## config.mk

```make
export PLATFORM = ihp-sg13g2
export DESIGN_NAME = sfp_rx_deframer
export DESIGN_NICKNAME = d
export VERILOG_FILES = /design/src/rtl/sfp_rx_deframer.sv
export SDC_FILE = /design/constraint.sdc
export NUM_CORES = 1
export LEC_CHECK = 0
export BUFFER_PORTS_ARGS = -buffer_cell sg13g2_buf_2
export CAP_MARGIN = 20
export CORE_MARGIN = 20
export CORE_UTILIZATION = 40
export CTS_BUF_LIST = sg13g2_buf_4 sg13g2_buf_8
export DETAILED_ROUTE_END_ITERATION = 6
export PLACE_DENSITY = 0.65
export SYNTH_ARGS = -nofsm -noshare
export SYNTH_HDL_FRONTEND = slang
export SYNTH_SLANG_ARGS = --single-unit
```

## constraint.sdc

```tcl
create_clock -name CLK -period 1.5 [get_ports CLK]
set_input_delay 0.15 -clock CLK [delete_from_list [all_inputs] [get_ports CLK]]
set_output_delay 0.15 -clock CLK [all_outputs]
set_load 0.01 [all_outputs]
```

## src/rtl/sfp_rx_deframer.sv

```systemverilog
// Receive deframer for the SFP link: lock on K28.5 idles, delimit SOF/EOF frames, check XOR checksum, feed the RX FIFO.
// Optional SOF sequence-number checking is built when SFP_RX_SEQ_CHECK_EN is defined.
module sfp_rx_deframer #(
    parameter int MAX_WORDS    = 256,
    parameter int LOCK_COUNT   = 8,
    parameter int LOSS_TIMEOUT = 1024
) (
    input  logic        CLK,
    input  logic        nRST,
    input  logic [63:0] rx_parallel_data,
    input  logic        rx_std_pcfifo_empty,
    input  logic        rx_std_pcfifo_full,
    input  logic        out_full,
    output logic [15:0] out_data,
    output logic        out_valid,
    output logic        out_eof,
    output logic        out_err,
    output logic        link_up,
    output logic [15:0] frame_cnt,
    output logic [15:0] err_cnt
`ifdef SFP_RX_SEQ_CHECK_EN
    ,
    output logic [15:0] seq_err_cnt
`endif
);

    localparam int LOCK_W = $clog2(LOCK_COUNT + 1);
    localparam int LOSS_W = $clog2(LOSS_TIMEOUT + 1);
    localparam int WCNT_W = $clog2(MAX_WORDS + 1);

    localparam logic [7:0] K_IDLE = 8'hBC;
    localparam logic [7:0] K_SOF  = 8'hFB;
    localparam logic [7:0] K_EOF  = 8'hFD;

    typedef enum logic [1:0] {HUNT, PAYLOAD, DROP} state_t;

    logic              raw_valid;
    logic              raw_idle;
    logic              raw_sof;
    logic              unused_bits;

    logic              link_q;
    logic              loss_q;
    logic [LOCK_W-1:0] lock_cnt;
    logic [LOSS_W-1:0] loss_timer;

    logic              in_valid;
    logic [7:0]        in_lo;
    logic [7:0]        in_hi;
    logic              in_lo_k;
    logic              in_hi_k;
    logic              in_idle;
    logic              in_sof;
    logic              in_eof;
    logic              in_data;
    logic              in_badk;

    state_t            state;
    state_t            state_n;
    logic [7:0]        csum;
    logic [7:0]        csum_n;
    logic [WCNT_W-1:0] wcnt;
    logic [WCNT_W-1:0] wcnt_n;

    logic              hold_valid;
    logic              hold_valid_n;
    logic [15:0]       hold_data;
    logic [15:0]       hold_data_n;
    logic              hold_err;
    logic              hold_err_n;

    logic              req_valid;
    logic              req_eof;
    logic              req_err;
    logic [15:0]       req_data;
    logic              emit_hold;
    logic              emit_req;
    logic              start;
    logic              abort;
    logic              good_inc;
    logic              bad_inc;
    logic              seq_flag;

`ifdef SFP_RX_SEQ_CHECK_EN
    logic              seq_bad;
    logic              seq_bad_n;
    logic              seq_armed;
    logic              seq_armed_n;
    logic [7:0]        last_seq;
    logic [7:0]        last_seq_n;
    logic              seq_inc;

    assign seq_flag = seq_bad;
`else
    assign seq_flag = 1'b0;
`endif

    assign raw_valid   = ~rx_std_pcfifo_empty;
    assign raw_idle    = raw_valid & rx_parallel_data[8] & (rx_parallel_data[7:0] == K_IDLE);
    assign raw_sof     = raw_valid & rx_parallel_data[8] & (rx_parallel_data[7:0] == K_SOF);
    assign unused_bits = ^{rx_parallel_data[63:25], rx_parallel_data[15:9]};

    // A PCS overflow drops the link combinationally in the cycle it is flagged.
    assign link_up = link_q & ~rx_std_pcfifo_full;

    always_ff @(posedge CLK or negedge nRST) begin
        if (!nRST) begin
            link_q     <= 1'b0;
            loss_q     <= 1'b0;
            lock_cnt   <= '0;
            loss_timer <= '0;
        end else if (rx_std_pcfifo_full) begin
            link_q     <= 1'b0;
            loss_q     <= link_q;
            lock_cnt   <= '0;
            loss_timer <= '0;
        end else if (!link_q) begin
            loss_q     <= 1'b0;
            loss_timer <= '0;
            if (raw_valid) begin
                if (!raw_idle) begin
                    lock_cnt <= '0;
                end else if (lock_cnt == LOCK_W'(LOCK_COUNT - 1)) begin
                    link_q   <= 1'b1;
                    lock_cnt <= '0;
                end else begin
                    lock_cnt <= lock_cnt + 1'b1;
                end
            end
        end else begin
            lock_cnt <= '0;
            if (raw_idle | raw_sof) begin
                loss_timer <= '0;
                loss_q     <= 1'b0;
            end else if (loss_timer == LOSS_W'(LOSS_TIMEOUT - 1)) begin
                link_q     <= 1'b0;
                loss_timer <= '0;
                loss_q     <= 1'b1;
            end else begin
                loss_timer <= loss_timer + 1'b1;
                loss_q     <= 1'b0;
            end
        end
    end

    // Words are registered once so the write decision sees out_full in the very cycle the write happens.
    always_ff @(posedge CLK or negedge nRST) begin
        if (!nRST) begin
            in_valid <= 1'b0;
            in_lo    <= '0;
            in_hi    <= '0;
            in_lo_k  <= 1'b0;
            in_hi_k  <= 1'b0;
        end else begin
            in_valid <= raw_valid;
            if (raw_valid) begin
                in_lo   <= rx_parallel_data[7:0];
                in_lo_k <= rx_parallel_data[8];
                in_hi   <= rx_parallel_data[23:16];
                in_hi_k <= rx_parallel_data[24];
            end
        end
    end

    assign in_idle = in_lo_k & (in_lo == K_IDLE);
    assign in_sof  = in_lo_k & (in_lo == K_SOF);
    assign in_eof  = in_lo_k & (in_lo == K_EOF);
    assign in_data = ~in_lo_k & ~in_hi_k;
    assign in_badk = ~in_data & ~in_idle & ~in_sof & ~in_eof;

    always_ff @(posedge CLK or negedge nRST) begin
        if (!nRST) begin
            state      <= HUNT;
            csum       <= '0;
            wcnt       <= '0;
            hold_valid <= 1'b0;
            hold_data  <= '0;
            hold_err   <= 1'b0;
            frame_cnt  <= '0;
            err_cnt    <= '0;
        end else begin
            state      <= state_n;
            csum       <= csum_n;
            wcnt       <= wcnt_n;
            hold_valid <= hold_valid_n;
            hold_data  <= hold_data_n;
            hold_err   <= hold_err_n;
            if (good_inc && frame_cnt != 16'hFFFF) frame_cnt <= frame_cnt + 16'd1;
            if (bad_inc && err_cnt != 16'hFFFF) err_cnt <= err_cnt + 16'd1;
        end
    end

`ifdef SFP_RX_SEQ_CHECK_EN
    always_ff @(posedge CLK or negedge nRST) begin
        if (!nRST) begin
            seq_bad     <= 1'b0;
            seq_armed   <= 1'b0;
            last_seq    <= '0;
            seq_err_cnt <= '0;
        end else begin
            seq_bad   <= seq_bad_n;
            seq_armed <= seq_armed_n;
            last_seq  <= last_seq_n;
            if (seq_inc && seq_err_cnt != 16'hFFFF) seq_err_cnt <= seq_err_cnt + 16'd1;
        end
    end
`endif

    always_comb begin
        state_n      = state;
        csum_n       = csum;
        wcnt_n       = wcnt;
        hold_valid_n = hold_valid;
        hold_data_n  = hold_data;
        hold_err_n   = hold_err;
        req_valid    = 1'b0;
        req_eof      = 1'b0;
        req_err      = 1'b0;
        req_data     = '0;
        start        = 1'b0;
        abort        = 1'b0;
        good_inc     = 1'b0;
        bad_inc      = 1'b0;
`ifdef SFP_RX_SEQ_CHECK_EN
        seq_bad_n    = seq_bad;
        seq_armed_n  = seq_armed;
        last_seq_n   = last_seq;
        seq_inc      = 1'b0;
`endif

        if (loss_q) begin
            abort   = (state == PAYLOAD);
            state_n = HUNT;
        end else if (in_valid) begin
            case (state)
                HUNT: begin
                    start = in_sof & link_q;
                end
                PAYLOAD: begin
                    if (in_data) begin
                        if (wcnt == WCNT_W'(MAX_WORDS)) begin
                            abort   = 1'b1;
                            state_n = DROP;
                        end else begin
                            req_valid = 1'b1;
                            req_data  = {in_hi, in_lo};
                            csum_n    = csum ^ in_lo ^ in_hi;
                            wcnt_n    = wcnt + 1'b1;
                        end
                    end else if (in_eof) begin
                        req_valid = 1'b1;
                        req_eof   = 1'b1;
                        req_data  = {8'h00, in_hi};
                        req_err   = (in_hi != csum) | seq_flag;
                        good_inc  = ~req_err;
                        bad_inc   = req_err;
                        state_n   = HUNT;
                    end else if (in_sof) begin
                        abort = 1'b1;
                        start = 1'b1;
                    end else if (in_badk) begin
                        abort   = 1'b1;
                        state_n = DROP;
                    end
                end
                DROP: begin
                    if (in_eof) state_n = HUNT;
                    else start = in_sof;
                end
                default: state_n = HUNT;
            endcase
        end

        if (abort) begin
            req_valid = 1'b1;
            req_eof   = 1'b1;
            req_err   = 1'b1;
            req_data  = '0;
            bad_inc   = 1'b1;
        end

        if (start) begin
            state_n = PAYLOAD;
            csum_n  = '0;
            wcnt_n  = '0;
`ifdef SFP_RX_SEQ_CHECK_EN
            seq_bad_n   = seq_armed & (in_hi != last_seq + 8'd1);
            seq_inc     = seq_armed & (in_hi != last_seq + 8'd1);
            last_seq_n  = in_hi;
            seq_armed_n = 1'b1;
`endif
        end

`ifdef SFP_RX_SEQ_CHECK_EN
        if (!link_q) seq_armed_n = 1'b0;
`endif

        // One write per cycle: a held status word always goes first, anything else left over is blocked.
        emit_hold = hold_valid & ~out_full;
        emit_req  = req_valid & ~hold_valid & ~out_full;
        if (emit_hold) hold_valid_n = 1'b0;

        if (req_valid && !emit_req) begin
            if (!req_eof) begin
                state_n = DROP;
                bad_inc = 1'b1;
                if (!hold_valid_n) begin
                    hold_valid_n = 1'b1;
                    hold_data_n  = '0;
                    hold_err_n   = 1'b1;
                end
            end else if (!hold_valid_n) begin
                hold_valid_n = 1'b1;
                hold_data_n  = req_data;
                hold_err_n   = req_err;
            end else begin
                // No room for a second status word: the frame is lost and counted as bad.
                good_inc = 1'b0;
                bad_inc  = 1'b1;
            end
        end

        out_valid = emit_hold | emit_req;
        out_eof   = emit_hold | (emit_req & req_eof);
        out_err   = emit_hold ? hold_err : (emit_req & req_err);
        out_data  = emit_hold ? hold_data : (emit_req ? req_data : 16'h0000);
    end

endmodule

```

Yosys cells after proc, flatten, opt, wreduce, memory -nomap -nowiden
Index checks and enable logic that the tools add are counted.
- multipliers: 0
- $lt $le $gt $ge: 0
- muxes and demuxes: 106
- $add $sub $neg: 5
- reductions and logical operators: 10
- shift-type cells: 0
- bitwise gates (word level): 34
- equality and inequality tests: 16
- div/mod/pow operators: 0
- operators with widths (cell ; number):
    $mux 16 ; 11
    $mux 1 ; 60
    $mux 8 ; 7
    $mux 9 ; 6
    $mux 11 ; 4
    $eq 8x8->1 const B ; 5
    $add 16x1->16 const B ; 2
    $ne 16x16->1 const B ; 2
    $mux 2 ; 11
    $mux 4 ; 5
    $and 1x1->1 ; 17
    $xor 8x8->8 ; 2
    $not 1->1 ; 12
    $add 11x1->11 const B ; 1
    $eq 11x10->1 const B ; 1
    $add 9x1->9 const B ; 1
    $eq 9x9->1 const B ; 1
    $ne 8x8->1 ; 1
    $pmux 2 s3 ; 1
    $reduce_bool 2->1 ; 3
    $reduce_and 5->1 ; 1
    $add 4x1->4 const B ; 1
    $eq 4x3->1 const B ; 1
    $logic_and 1x1->1 ; 3
    10 further kinds ; 12
- bits in latches: 0
- bits of input ports: 69
- register bits: 105
- output and inout bits: 52
- RAM bits: 0
- memories: 0
- memory bits (read-only): 0

Longest topological paths before layout
Gate-level depths: netlist of run 1.
- depth after elaboration: 20
- gate-level depth with buffers: 9
- gate-level depth less buffers: 7

Worst setup path after synthesis of run 1
Ideal clock, no wire load.
- path kind: flip-flop to flip-flop
- from: reg in_hi[7]
- to: reg frame_cnt[11]
- buffers on the path: 1
- library setup time: 0.124 ns
- slack: 0.105 ns
- data required time: 1.376 ns
- data arrival time: 1.271 ns
- stages on the path, launching flop included: 9
- path through: dfrbpq_1 -> buf_8 -> xor2_1 -> nor4_2 -> nand2_2 -> nor4_2 -> nand4_1 -> nor3_2 -> xor2_1
- longest elaborated chain between the ends: 11
- RTL lines (element ; line ; source):
    from (decl) ; 49 ; logic [7:0] in_hi;
    from (signal assigned) ; 159 ; in_hi <= rx_parallel_data[23:16];
    $ne 8x8->1 (*) ; 254 ; req_err = (in_hi != csum) | seq_flag;
    $not 1->1 (*) ; 255 ; good_inc = ~req_err;
    $mux 1 (*) ; 250 ; end else if (in_eof) begin
    $mux 1 (*) ; 240 ; if (in_data) begin
    $mux 1 (*) ; 235 ; case (state)
    $mux 1 (*) ; 234 ; end else if (in_valid) begin
    $mux 1 (*) ; 231 ; if (loss_q) begin
    $mux 1 ; 312 ; end else if (!hold_valid_n) begin
    $mux 1 ; 304 ; if (!req_eof) begin
    $mux 1 (*) ; 303 ; if (req_valid && !emit_req) begin
    $logic_and 1x1->1 (*) ; 188 ; if (good_inc && frame_cnt != 16'hFFFF) frame_cnt <= frame_cnt + 16'd1;
    to (signal assigned) ; 188 ;
    to (decl) ; 19 ; output logic [15:0] frame_cnt,
Every way passes the cells marked *; elsewhere a longest branch is shown, timed or not.
A chain may end at the register's enable or synchronous reset.

Worst setup path in the final report of run 1
- from: reg state[1]
- to: out out_data[0]
- longest elaborated chain between the ends: 9
- RTL lines (element ; line ; source):
    from (decl) ; 58 ; state_t state;
    from (signal assigned) ; 182 ; state <= state_n;
    $eq 2x1->1 (*) ; 232, 235 ;
    $mux 1 ; 235 ;
    $mux 1 ; 234 ;
    $mux 1 ; 231 ;
    $mux 1 ; 274 ; if (abort) begin
    $and 1x1->1 (2 in a row) ; 300 ; emit_req = req_valid & ~hold_valid & ~out_full;
    $mux 16 (*) (2 in a row) ; 326 ; out_data = emit_hold ? hold_data : (emit_req ? req_data : 16'h0000);
    to (decl) ; 14 ; output logic [15:0] out_data,
Marks and branches as above.

==> results of run 1 <==
-- metal layers --
metal / vias up / global-route usage, %
Metal2: 1901 / 14.8
Metal3: 88 / 11.1
Metal1: 2212 / -
Metal5: - / 0
Metal4: 2 / 0.136
-- final cells by class --
| type | count | area [sq um] |
|---|---|---|
| flip-flops and latches | 97 | 4760 |
| repair buffers | 187 | 1690 |
| clock inverters | 15 | 81.6 |
| multi-input cells | 368 | 4110 |
| inverters | 22 | 120 |
| clock buffers | 17 | 401 |
| fillers | 1282 | 11100 |
-- metrics by stage --
stage / std cells / power (mW)
global route: 706 / 5.82
floorplan: 516 / 3.98
CTS: 694 / 5.67
finish: 706 / 5.65
global placement: 649 / 4.12
detailed placement: 649 / 4.14
-- path summary, 6_finish.rpt --
check | to | slack [ps] | depth (start not counted)
max | out_data[0] | -60 | 10
min | in_hi[7]$_DFFE_PN0N_ | 110 | 2
max reg2reg | frame_cnt[11]$_DFFE_PN0P_ | -10 | 11
min reg2reg | lock_cnt[3]$_DFFE_PN0P_ | 280 | 1
max in group asynchronous | frame_cnt[12]$_DFFE_PN0P_ | 810 | 3
min in group asynchronous | hold_data[4]$_DFFE_PN0P_ | 140 | 1
-- power groups by stage --
| stage | clock [mW] | sequential, mW | combinational [mW] |
|---|---|---|---|
| finish | 1.53 | 3.71 | 0.415 |
| global route | 1.64 | 3.72 | 0.459 |
| CTS | 1.56 | 3.71 | 0.403 |
| detailed placement | 0 | 3.74 | 0.393 |
| global placement | 0 | 3.74 | 0.382 |
| floorplan | 0 | 3.74 | 0.244 |
-- logic make-up after synthesis --
family | count (synthesis) | share of synthesized area, %
AOI/OAI and AO/OA | 62 | 6.70
xor gates and xnor gates | 64 | 10.2
buffers and inverters | 51 | 4.80
DFF | 97 | 52.0
muxes | 17 | 3.37
and+or+nand+nor | 225 | 23.0
-- flip-flops by register name, summed over array words and instances, names as in the netlist --
register,cells
err_cnt,16
frame_cnt,16
loss_timer,11
wcnt,9
csum,8
hold_data,8
in_hi,8
in_lo,8
lock_cnt,4
state,2
hold_err,1
hold_valid,1
in_hi_k,1
in_lo_k,1
in_valid,1
link_q,1
loss_q,1
-- critical path, stage by stage, from the launching register on --
cell      delay (ps)
dfrbpq_1         180
nand2b_1         110
buf_2            100
nor3_2           100
buf_2            110
nand2_2           70
nor2_2           140
buf_2            120
a22oi_1           70
nand2_1           80
buf_2             90
-- what timing repair did --
item                       4_1_cts  5_1_grt
setup buffers                   13       12
gates resized for setup         18       47
gates cloned                     0        0
pin swaps                       21       33
hold endpoints to repair         0        0
setup endpoints to repair       22       57
-- cells in the final DEF, fill, tap and decap left out, drive strengths merged, types with 2 or more instances in the layout --
| cell | instances |
|---|---|
| buf | 204 |
| dfrbpq | 97 |
| nand2 | 54 |
| xor2 | 40 |
| nor2 | 38 |
| inv | 37 |
| o21ai | 28 |
| nor3 | 27 |
| xnor2 | 24 |
| and2 | 22 |
| nand3 | 19 |
| a22oi | 17 |
| mux2 | 17 |
| nor4 | 16 |
| nand4 | 12 |
| a21oi | 12 |
| nor2b | 8 |
| nand2b | 8 |
| and4 | 8 |
| and3 | 7 |
| a21o | 4 |
| or2 | 2 |
| or4 | 2 |
==> impl_metrics.csv, run 1 <==
group,metric,value,unit
die,die-width,191,um
global_route,grtUsageTotal,6.41,%
timing,finalCritPeriodShare,104,%
place,port_buffers,74,
synth,synth_cells,516,
pwr,swShare,17.2,%
final_layout,fin_area,11200,sq um
route,finalWirelength,17700,um
final_layout,diodes,0,
place,place.gp.congestion,0.518,
synth,mappedNetlistNets,585,
route,ant_nets,0,
synth,yosys.area.top_type_share,52.0,%
outcome,violations,"fanout limit, setup timing",
pwr,ir_drop,7.94,mV
final_layout,post-route-util,50.2,%
cts,cts-root-buf,"buf_8",
timing,slew_headroom,83.9,%
die,coreArea,22200,sq um
place,place_area,10200,sq um
timing,finalCriticalPeriod,1560,ps
cts,h-tree-depth,4,
synth,synth_top_area_cell,"dfrbpq_1",
cts,clkSinkCount,97,
route,wl_metal4,371,um
timing,rsz0062_at_grt,"yes",
synth,ys_top_cells_by_count,"dfrbpq_1, nand2_1, xor2_1, nor2_1, o21ai_1",
synth,ys.flop_type,"dfrbpq_1",
final_layout,areaGrowthSynthToFinish,22.0,%
cts,numCtsBuffers,17,
worst_setup_path,required,1350,ps
route,drt_iter0_markers,227,
flow_run,drv_cap,0,
route,highest_layer,"Metal5",
route,metal3_length,8270,um
cts,clkTransAtPathRegs,30,ps
worst_setup_path,critPathKind,"register to primary output",
pwr,p_comb_share,7.3,%
timing,drv_fanout,1,
cts,cts_hold_buf,0,
route,vias_per_cell,5.95,
synth,ys_seq_elements,97,
pwr,switchingPower,0.970,mW
timing,worst_pin_slew,405,ps
pwr,p_seq_share,65.7,%
synth,yosysSeqAreaShare,52.0,%
worst_setup_path,cp.arrival,1410,ps
timing,whs,108,ps
synth,synth.most_common_cell,"dfrbpq_1",
route,wl_per_cell,25.1,um
die,dieArea,36600,sq um
worst_setup_path,worst-path-max-fanout,4,
pwr,p_int,4.68,mW
die,top_level_ports,121,
worst_hold_path,hold_class,"input port to register",
cts,clk_latency,240,ps
timing,slew_viol_final,0,
final_layout,nets,762,
die,die_h,191,um
pwr,power_leakage,752,nW
global_route,antenna_found_initial,0,
worst_hold_path,min_from,"rx_parallel_data[23]",
worst_setup_path,crit_start,"state[1]$_DFF_PN0_",
global_route,overflow,0,
timing,setup_viol_count_final,17,
timing,setup_ws,-60.8,ps
timing,fmax,641,MHz
route,drc,0,
global_route,grt_pass1_vias,4365,
global_route,grt_max_degree,17,
route,metal2_length,9080,um
synth,synth.distinct_cells,34,
die,rows,39,
final_layout,drive_gt1_share,23.9,%
synth,netlist_top_cells_area,"dfrbpq_1, xor2_1, nand2_1",
synth,synth_warnings,1,
pwr,p_per_area,507,nW/um^2
worst_setup_path,end_kind,"primary output",
cts,ctsLongestPathBuffers,2,
timing,tns,-545,ps
worst_setup_path,reg2reg_from,"state[1]$_DFF_PN0_",
timing,finalHoldViolCount,0,
pwr,clockPowerShare,27.0,%
route,drt_pass1_iterations,4,
route,vias,4203,
global_route,grt_pass1_wl,27000,um
die,start_util,41.1,%
place,dp_hpwl,13400,um
die,tap_cells,0,
worst_setup_path,start_kind,"register",
cts,cts_tree,"done",
timing,finClkSkew,8.46,ps
synth,netlist_area,9140,sq um
synth,synth.avg_cell_area,17.7,sq um
place,place_worst_setup_slack,-6.35,ps
outcome,status,"complete, but fails checks",
Note: power is estimated with default switching activity, not from simulation.
==> run 2: changes to the inputs <==
--- a/config.mk
+++ b/config.mk
@@ -5,7 +5,7 @@
 export SDC_FILE = /design/constraint.sdc
 export NUM_CORES = 1
 export LEC_CHECK = 0
-export BUFFER_PORTS_ARGS = -buffer_cell sg13g2_buf_2
+export BUFFER_PORTS_ARGS = -buffer_cell sg13g2_buf_4
 export CAP_MARGIN = 20
 export CORE_MARGIN = 20
 export CORE_UTILIZATION = 40
==> run 2 against run 1 <==
The run still ends with fanout limit, setup timing unresolved. Die area is the same. Routed wire length is 0.51% higher. First-iteration DRC count is 3.1% higher. Sequential power about the same. Critical path type unchanged. Via count rose by 0.79%.
==> impl_metrics.csv, run 2 (synthesis results as in run 1) <==
group,metric,value,unit
global_route,grtUsageTotal,6.47,%
route,metal2_length,8920,um
die,dieArea,36600,sq um
route,wl_metal4,595,um
cts,numCtsBuffers,17,
route,wl_per_cell,25.2,um
global_route,antenna_found_initial,0,
timing,slew_viol_final,0,
global_route,grt_pass1_vias,4356,
timing,slew_headroom,83.2,%
cts,cts_hold_buf,0,
worst_setup_path,crit_path_max_incr_delay,180,ps
route,ant_nets,0,
worst_hold_path,min_from,"rx_parallel_data[23]",
route,vias,4236,
cts,cts-root-buf,"buf_8",
timing,rsz0062_at_grt,"yes",
route,metal3_length,8300,um
cts,clkTransAtPathRegs,30,ps
place,dp_hpwl,13500,um
worst_setup_path,reg2reg_from,"in_lo[2]$_DFFE_PN0N_",
cts,cts_tree,"done",
die,tap_cells,0,
timing,finClkSkew,5.11,ps
final_layout,drive_gt1_share,24.2,%
final_layout,nets,764,
final_layout,diodes,0,
final_layout,final_common_cell,"buf_1",
route,drc,0,
worst_setup_path,end_kind,"primary output",
place,numPlacedInstances,650,
die,start_util,41.1,%
worst_setup_path,crit_start,"loss_q$_DFF_PN0_",
die,die-width,191,um
route,finalWirelength,17800,um
timing,finalCriticalPeriod,1520,ps
timing,finalHoldViolCount,0,
worst_setup_path,crit_top_cell,"buf_1",
place,place.gp.congestion,0.516,
worst_setup_path,slowest_stage,"dfrbpq_1",
timing,finalCritPeriodShare,101,%
pwr,ir_drop,11.7,mV
die,top_level_ports,121,
global_route,grt_max_degree,17,
pwr,p_per_area,490,nW/um^2
worst_setup_path,path_cells,"nand2b_2, buf_1, nor4_2, and2_1, buf_1, a21oi_1, a221oi_1, buf_4",
place,port_buffers,74,
cts,clkSinkCount,97,
flow_run,drv_cap,0,
worst_hold_path,hold_class,"input port to register",
route,drt_iter0_markers,234,
worst_setup_path,start_kind,"register",
worst_setup_path,required,1350,ps
final_layout,final_cell_mix,"buf_1, dfrbpq_1, buf_4, nand2_1, xor2_1",
die,rows,39,
timing,setup_viol_count_final,1,
timing,tns,-20.1,ps
final_layout,fin_cells,708,
worst_setup_path,worst-path-max-fanout,3,
route,vias_per_cell,5.98,
die,coreArea,22200,sq um
route,drt_pass1_iterations,4,
final_layout,areaGrowthSynthToFinish,27.1,%
worst_setup_path,cp.arrival,1370,ps
timing,drv_fanout,1,
final_layout,top_regs,"err_cnt: 16 flops, frame_cnt: 16 flops, loss_timer: 11 flops",
outcome,violations,"fanout limit, setup timing",
cts,clk_latency,230,ps
cts,h-tree-depth,4,
cts,ctsLongestPathBuffers,2,
die,die_h,191,um
global_route,overflow,0,
timing,setup_ws,-20.1,ps
timing,fmax,658,MHz
outcome,status,"complete, but fails checks",
timing,worst_pin_slew,420,ps
global_route,grt_pass1_wl,27400,um
pwr,power_leakage,734,nW
worst_setup_path,critPathKind,"register to primary output",
==> run 2: changes by cell type in the layout (fill, tap and decap cells not counted), moves of 2 or more <==
cell,delta
nand2_2,-2
dfrbpq_2,+6
nor3_2,+5
buf_1,+8
buf_2,-79
buf_4,+71
dfrbpq_1,-6
buf_8,+2
nor3_1,-5
nand2_1,+2
==> run 2: layer usage <==
| layer | track usage [%] | part of all wire [%] |
|---|---|---|
| Metal5 | 0 | 0 |
| Metal4 | 0.0863 | 3.3 |
| Metal3 | 11.0 | 47 |
| Metal2 | 15.2 | 50 |
==> run 2: path summary, 6_finish.rpt <==
path	endpoint	slack, ps	cells after the start
setup / recovery	out_err	-20	8
hold / removal	in_hi[7]$_DFFE_PN0N_	110	2
setup reg to reg	err_cnt[3]$_DFFE_PN0P_	70	10
hold reg to reg	lock_cnt[3]$_DFFE_PN0P_	280	1
max in group asynchronous	err_cnt[10]$_DFFE_PN0P_	910	3
min in group asynchronous	hold_data[7]$_DFFE_PN0P_	130	1
==> run 2: layout make-up <==
cell class	instances	area, sq um
inverter	22	120
sequential	97	4770
clock inverter	15	81.6
fill	1247	10600
clock buffer	17	401
multi-input combinational	368	4140
timing repair buffer	189	2100
==> run 2: power by group <==
group,internal [mW],switching [mW]
registers,3.65,0.0748
logic,0.215,0.233
clock network,0.856,0.665
total,4.72,0.972
==> run 2: per-stage QoR <==
step	area, sq um	hold WS [ps]	utilization (%)	power, mW	setup slack, ps
2_1_floorplan	9140	247	-	3.98	105
3_3_place_gp	10600	264	47.5	4.15	21.0
3_5_place_dp	10600	269	47.5	4.17	-39.2
4_1_cts	11300	95.4	50.9	5.70	-39.4
5_1_grt	11600	84.1	52.3	5.86	-140
6_report	11600	109	52.3	5.69	-20.1
==> run 2: what timing repair did <==
item                       CTS  global route
setup buffers               17            10
gates resized for setup     29            47
setup endpoints to repair   22            59
pin swaps                   19            22
==> run 2: worst max-delay path: cells and delay by family (launching register included) <==
family | cells | cell delay [ps]
flip-flops | 1 | 180
AO/OA/AOI/OAI | 2 | 230
buffers and inverters | 3 | 320
AND/OR/NAND/NOR | 3 | 410
==> run 3: changes to the inputs <==
--- a/config.mk
+++ b/config.mk
@@ -12,6 +12,7 @@
 export CTS_BUF_LIST = sg13g2_buf_4 sg13g2_buf_8
 export DETAILED_ROUTE_END_ITERATION = 6
 export PLACE_DENSITY = 0.65
+export RECOVER_POWER = 50
 export SYNTH_ARGS = -nofsm -noshare
 export SYNTH_HDL_FRONTEND = slang
 export SYNTH_SLANG_ARGS = --single-unit
==> run 3 against run 2 <==
The flow still finishes with violations (fanout limit, setup timing). Cell count did not move. Critical path depth unchanged. Power hardly changed. Critical path type unchanged. Critical endpoint unchanged. Highest routed layer is now Metal5.
==> impl_metrics.csv, run 3 (synthesis results as in run 1) <==
group,metric,value,unit
pwr,power_leakage,734,nW
worst_setup_path,cp.arrival,1370,ps
place,port_buffers,74,
pwr,total_power,5.69,mW
route,wl_per_cell,25.1,um
timing,fmax,658,MHz
route,ant_nets,0,
cts,ctsLongestPathBuffers,2,
place,dp_hpwl,13500,um
worst_setup_path,reg2reg_from,"in_lo[2]$_DFFE_PN0N_",
final_layout,top_regs,"err_cnt: 16 flops, frame_cnt: 16 flops, loss_timer: 11 flops",
die,top_level_ports,121,
final_layout,final_common_cell,"buf_1",
worst_setup_path,r2r_end,"err_cnt[3]$_DFFE_PN0P_",
global_route,grtUsageTotal,6.47,%
final_layout,nets,764,
timing,setup_viol_count_final,1,
outcome,status,"complete, but fails checks",
cts,cts_hold_buf,0,
cts,clk_latency,230,ps
timing,finalCriticalPeriod,1520,ps
die,tap_cells,0,
outcome,violations,"fanout limit, setup timing",
timing,worst_pin_slew,420,ps
worst_hold_path,whs_endpoint,"in_hi[7]$_DFFE_PN0N_",
worst_hold_path,hold_class,"input port to register",
pwr,p_per_area,490,nW/um^2
final_layout,areaGrowthSynthToFinish,26.9,%
route,metal3_length,8280,um
flow_run,drv_cap,0,
worst_setup_path,worst-path-max-fanout,3,
worst_setup_path,start_kind,"register",
die,die_h,191,um
global_route,overflow,0,
worst_setup_path,rr_worst_depth,10,
route,drt_iter0_markers,222,
timing,setup_ws,-18.8,ps
timing,finClkSkew,4.49,ps
global_route,antenna_found_initial,0,
die,rows,39,
final_layout,drive_gt1_share,23.3,%
route,drt_pass1_iterations,4,
worst_hold_path,min_from,"rx_parallel_data[23]",
route,vias_per_cell,6.00,
route,vias,4246,
final_layout,diodes,0,
worst_setup_path,critPathKind,"register to primary output",
route,metal2_length,8930,um
die,coreArea,22200,sq um
global_route,grt_max_degree,17,
cts,numCtsBuffers,17,
worst_setup_path,required,1350,ps
timing,finalCritPeriodShare,101,%
global_route,grt_pass1_wl,27400,um
final_layout,final_cell_mix,"buf_1, dfrbpq_1, buf_4, nand2_1, xor2_1",
cts,cts-root-buf,"buf_8",
timing,drv_fanout,1,
route,wl_metal4,591,um
die,start_util,41.1,%
worst_setup_path,end_kind,"primary output",
route,finalWirelength,17800,um
cts,h-tree-depth,4,
cts,cts_tree,"done",
cts,clkTransAtPathRegs,30,ps
pwr,ir_drop,11.7,mV
timing,slew_viol_final,0,
timing,finalHoldViolCount,0,
timing,rsz0062_at_grt,"yes",
timing,slew_headroom,83.2,%
route,drc,0,
die,die-width,191,um
worst_hold_path,min_path_cells,2,
place,place.gp.congestion,0.516,
cts,clkSinkCount,97,
worst_setup_path,rrSetupSlack,70,ps
die,dieArea,36600,sq um
timing,tns,-18.8,ps
global_route,grt_pass1_vias,4356,
run 3: cell count changes in the layout (fill, tap and decap cells not counted):
cell      previous run  this run
dfrbpq_2            11        10
dfrbpq_1            86        87
buf_4               72        70
buf_1               89        94
buf_2               17        14
run 3: repair_timing:
action | 4_1_cts | 5_1_grt
pin swaps | 19 | 22
resized for setup | 29 | 47
endpoints found under the setup margin | 22 | 59
setup buffers | 17 | 10
run 3: routing by layer:
metal   up-vias  GRT usage [%]  share of wire [%]
Metal1     2215              -                  -
Metal2     1942           15.2                 50
Metal3       87           11.0                 47
Metal4        2         0.0863                3.3
Metal5        -              0              0.022
run 3: metrics by stage:
step	area, sq um	setup WS [ps]	hold slack (ps)	util, %	std cells
floorplan	9140	105	247	-	516
global placement	10600	21.0	264	47.5	650
detailed placement	10600	-39.2	269	47.5	650
CTS	11300	-39.4	95.4	50.9	699
global route	11600	-140	84.1	52.2	708
finish	11600	-18.8	110	52.2	708
run 3: worst max-delay path by stage:
stage	startpoint	endpoint
final	in_lo[1]$_DFFE_PN0N_	out_err
after global routing	in_lo[4]$_DFFE_PN0N_	out_err
after CTS	in_lo[2]$_DFFE_PN0N_	out_err
after detailed placement	wcnt[5]$_DFFE_PN0P_	err_cnt[14]$_DFFE_PN0P_
after global placement	wcnt[5]$_DFFE_PN0P_	err_cnt[14]$_DFFE_PN0P_
after floorplan	in_hi[7]$_DFFE_PN0N_	frame_cnt[11]$_DFFE_PN0P_
run 3: cell type report:
cell class	count	area, sq um
Multi-Input combinational cell	368	4140
Clock inverter	15	81.6
Clock buffer	17	401
Timing Repair Buffer	189	2080
Fill cell	1247	10600
Sequential cell	97	4770
Inverter	22	120
run 3: critical path, stage by stage (launching register included):
cell and delay (ps):
dfrbpq_1 180, nand2b_2 120, buf_1 80, nor4_2 160
and2_1 140, buf_1 90, a21oi_1 70, a221oi_1 160
buf_4 140
run 3: report_power, final:
part,switching (mW),internal (mW)
logic,0.233,0.213
registers,0.0746,3.64
clock network,0.663,0.856
total,0.971,4.71
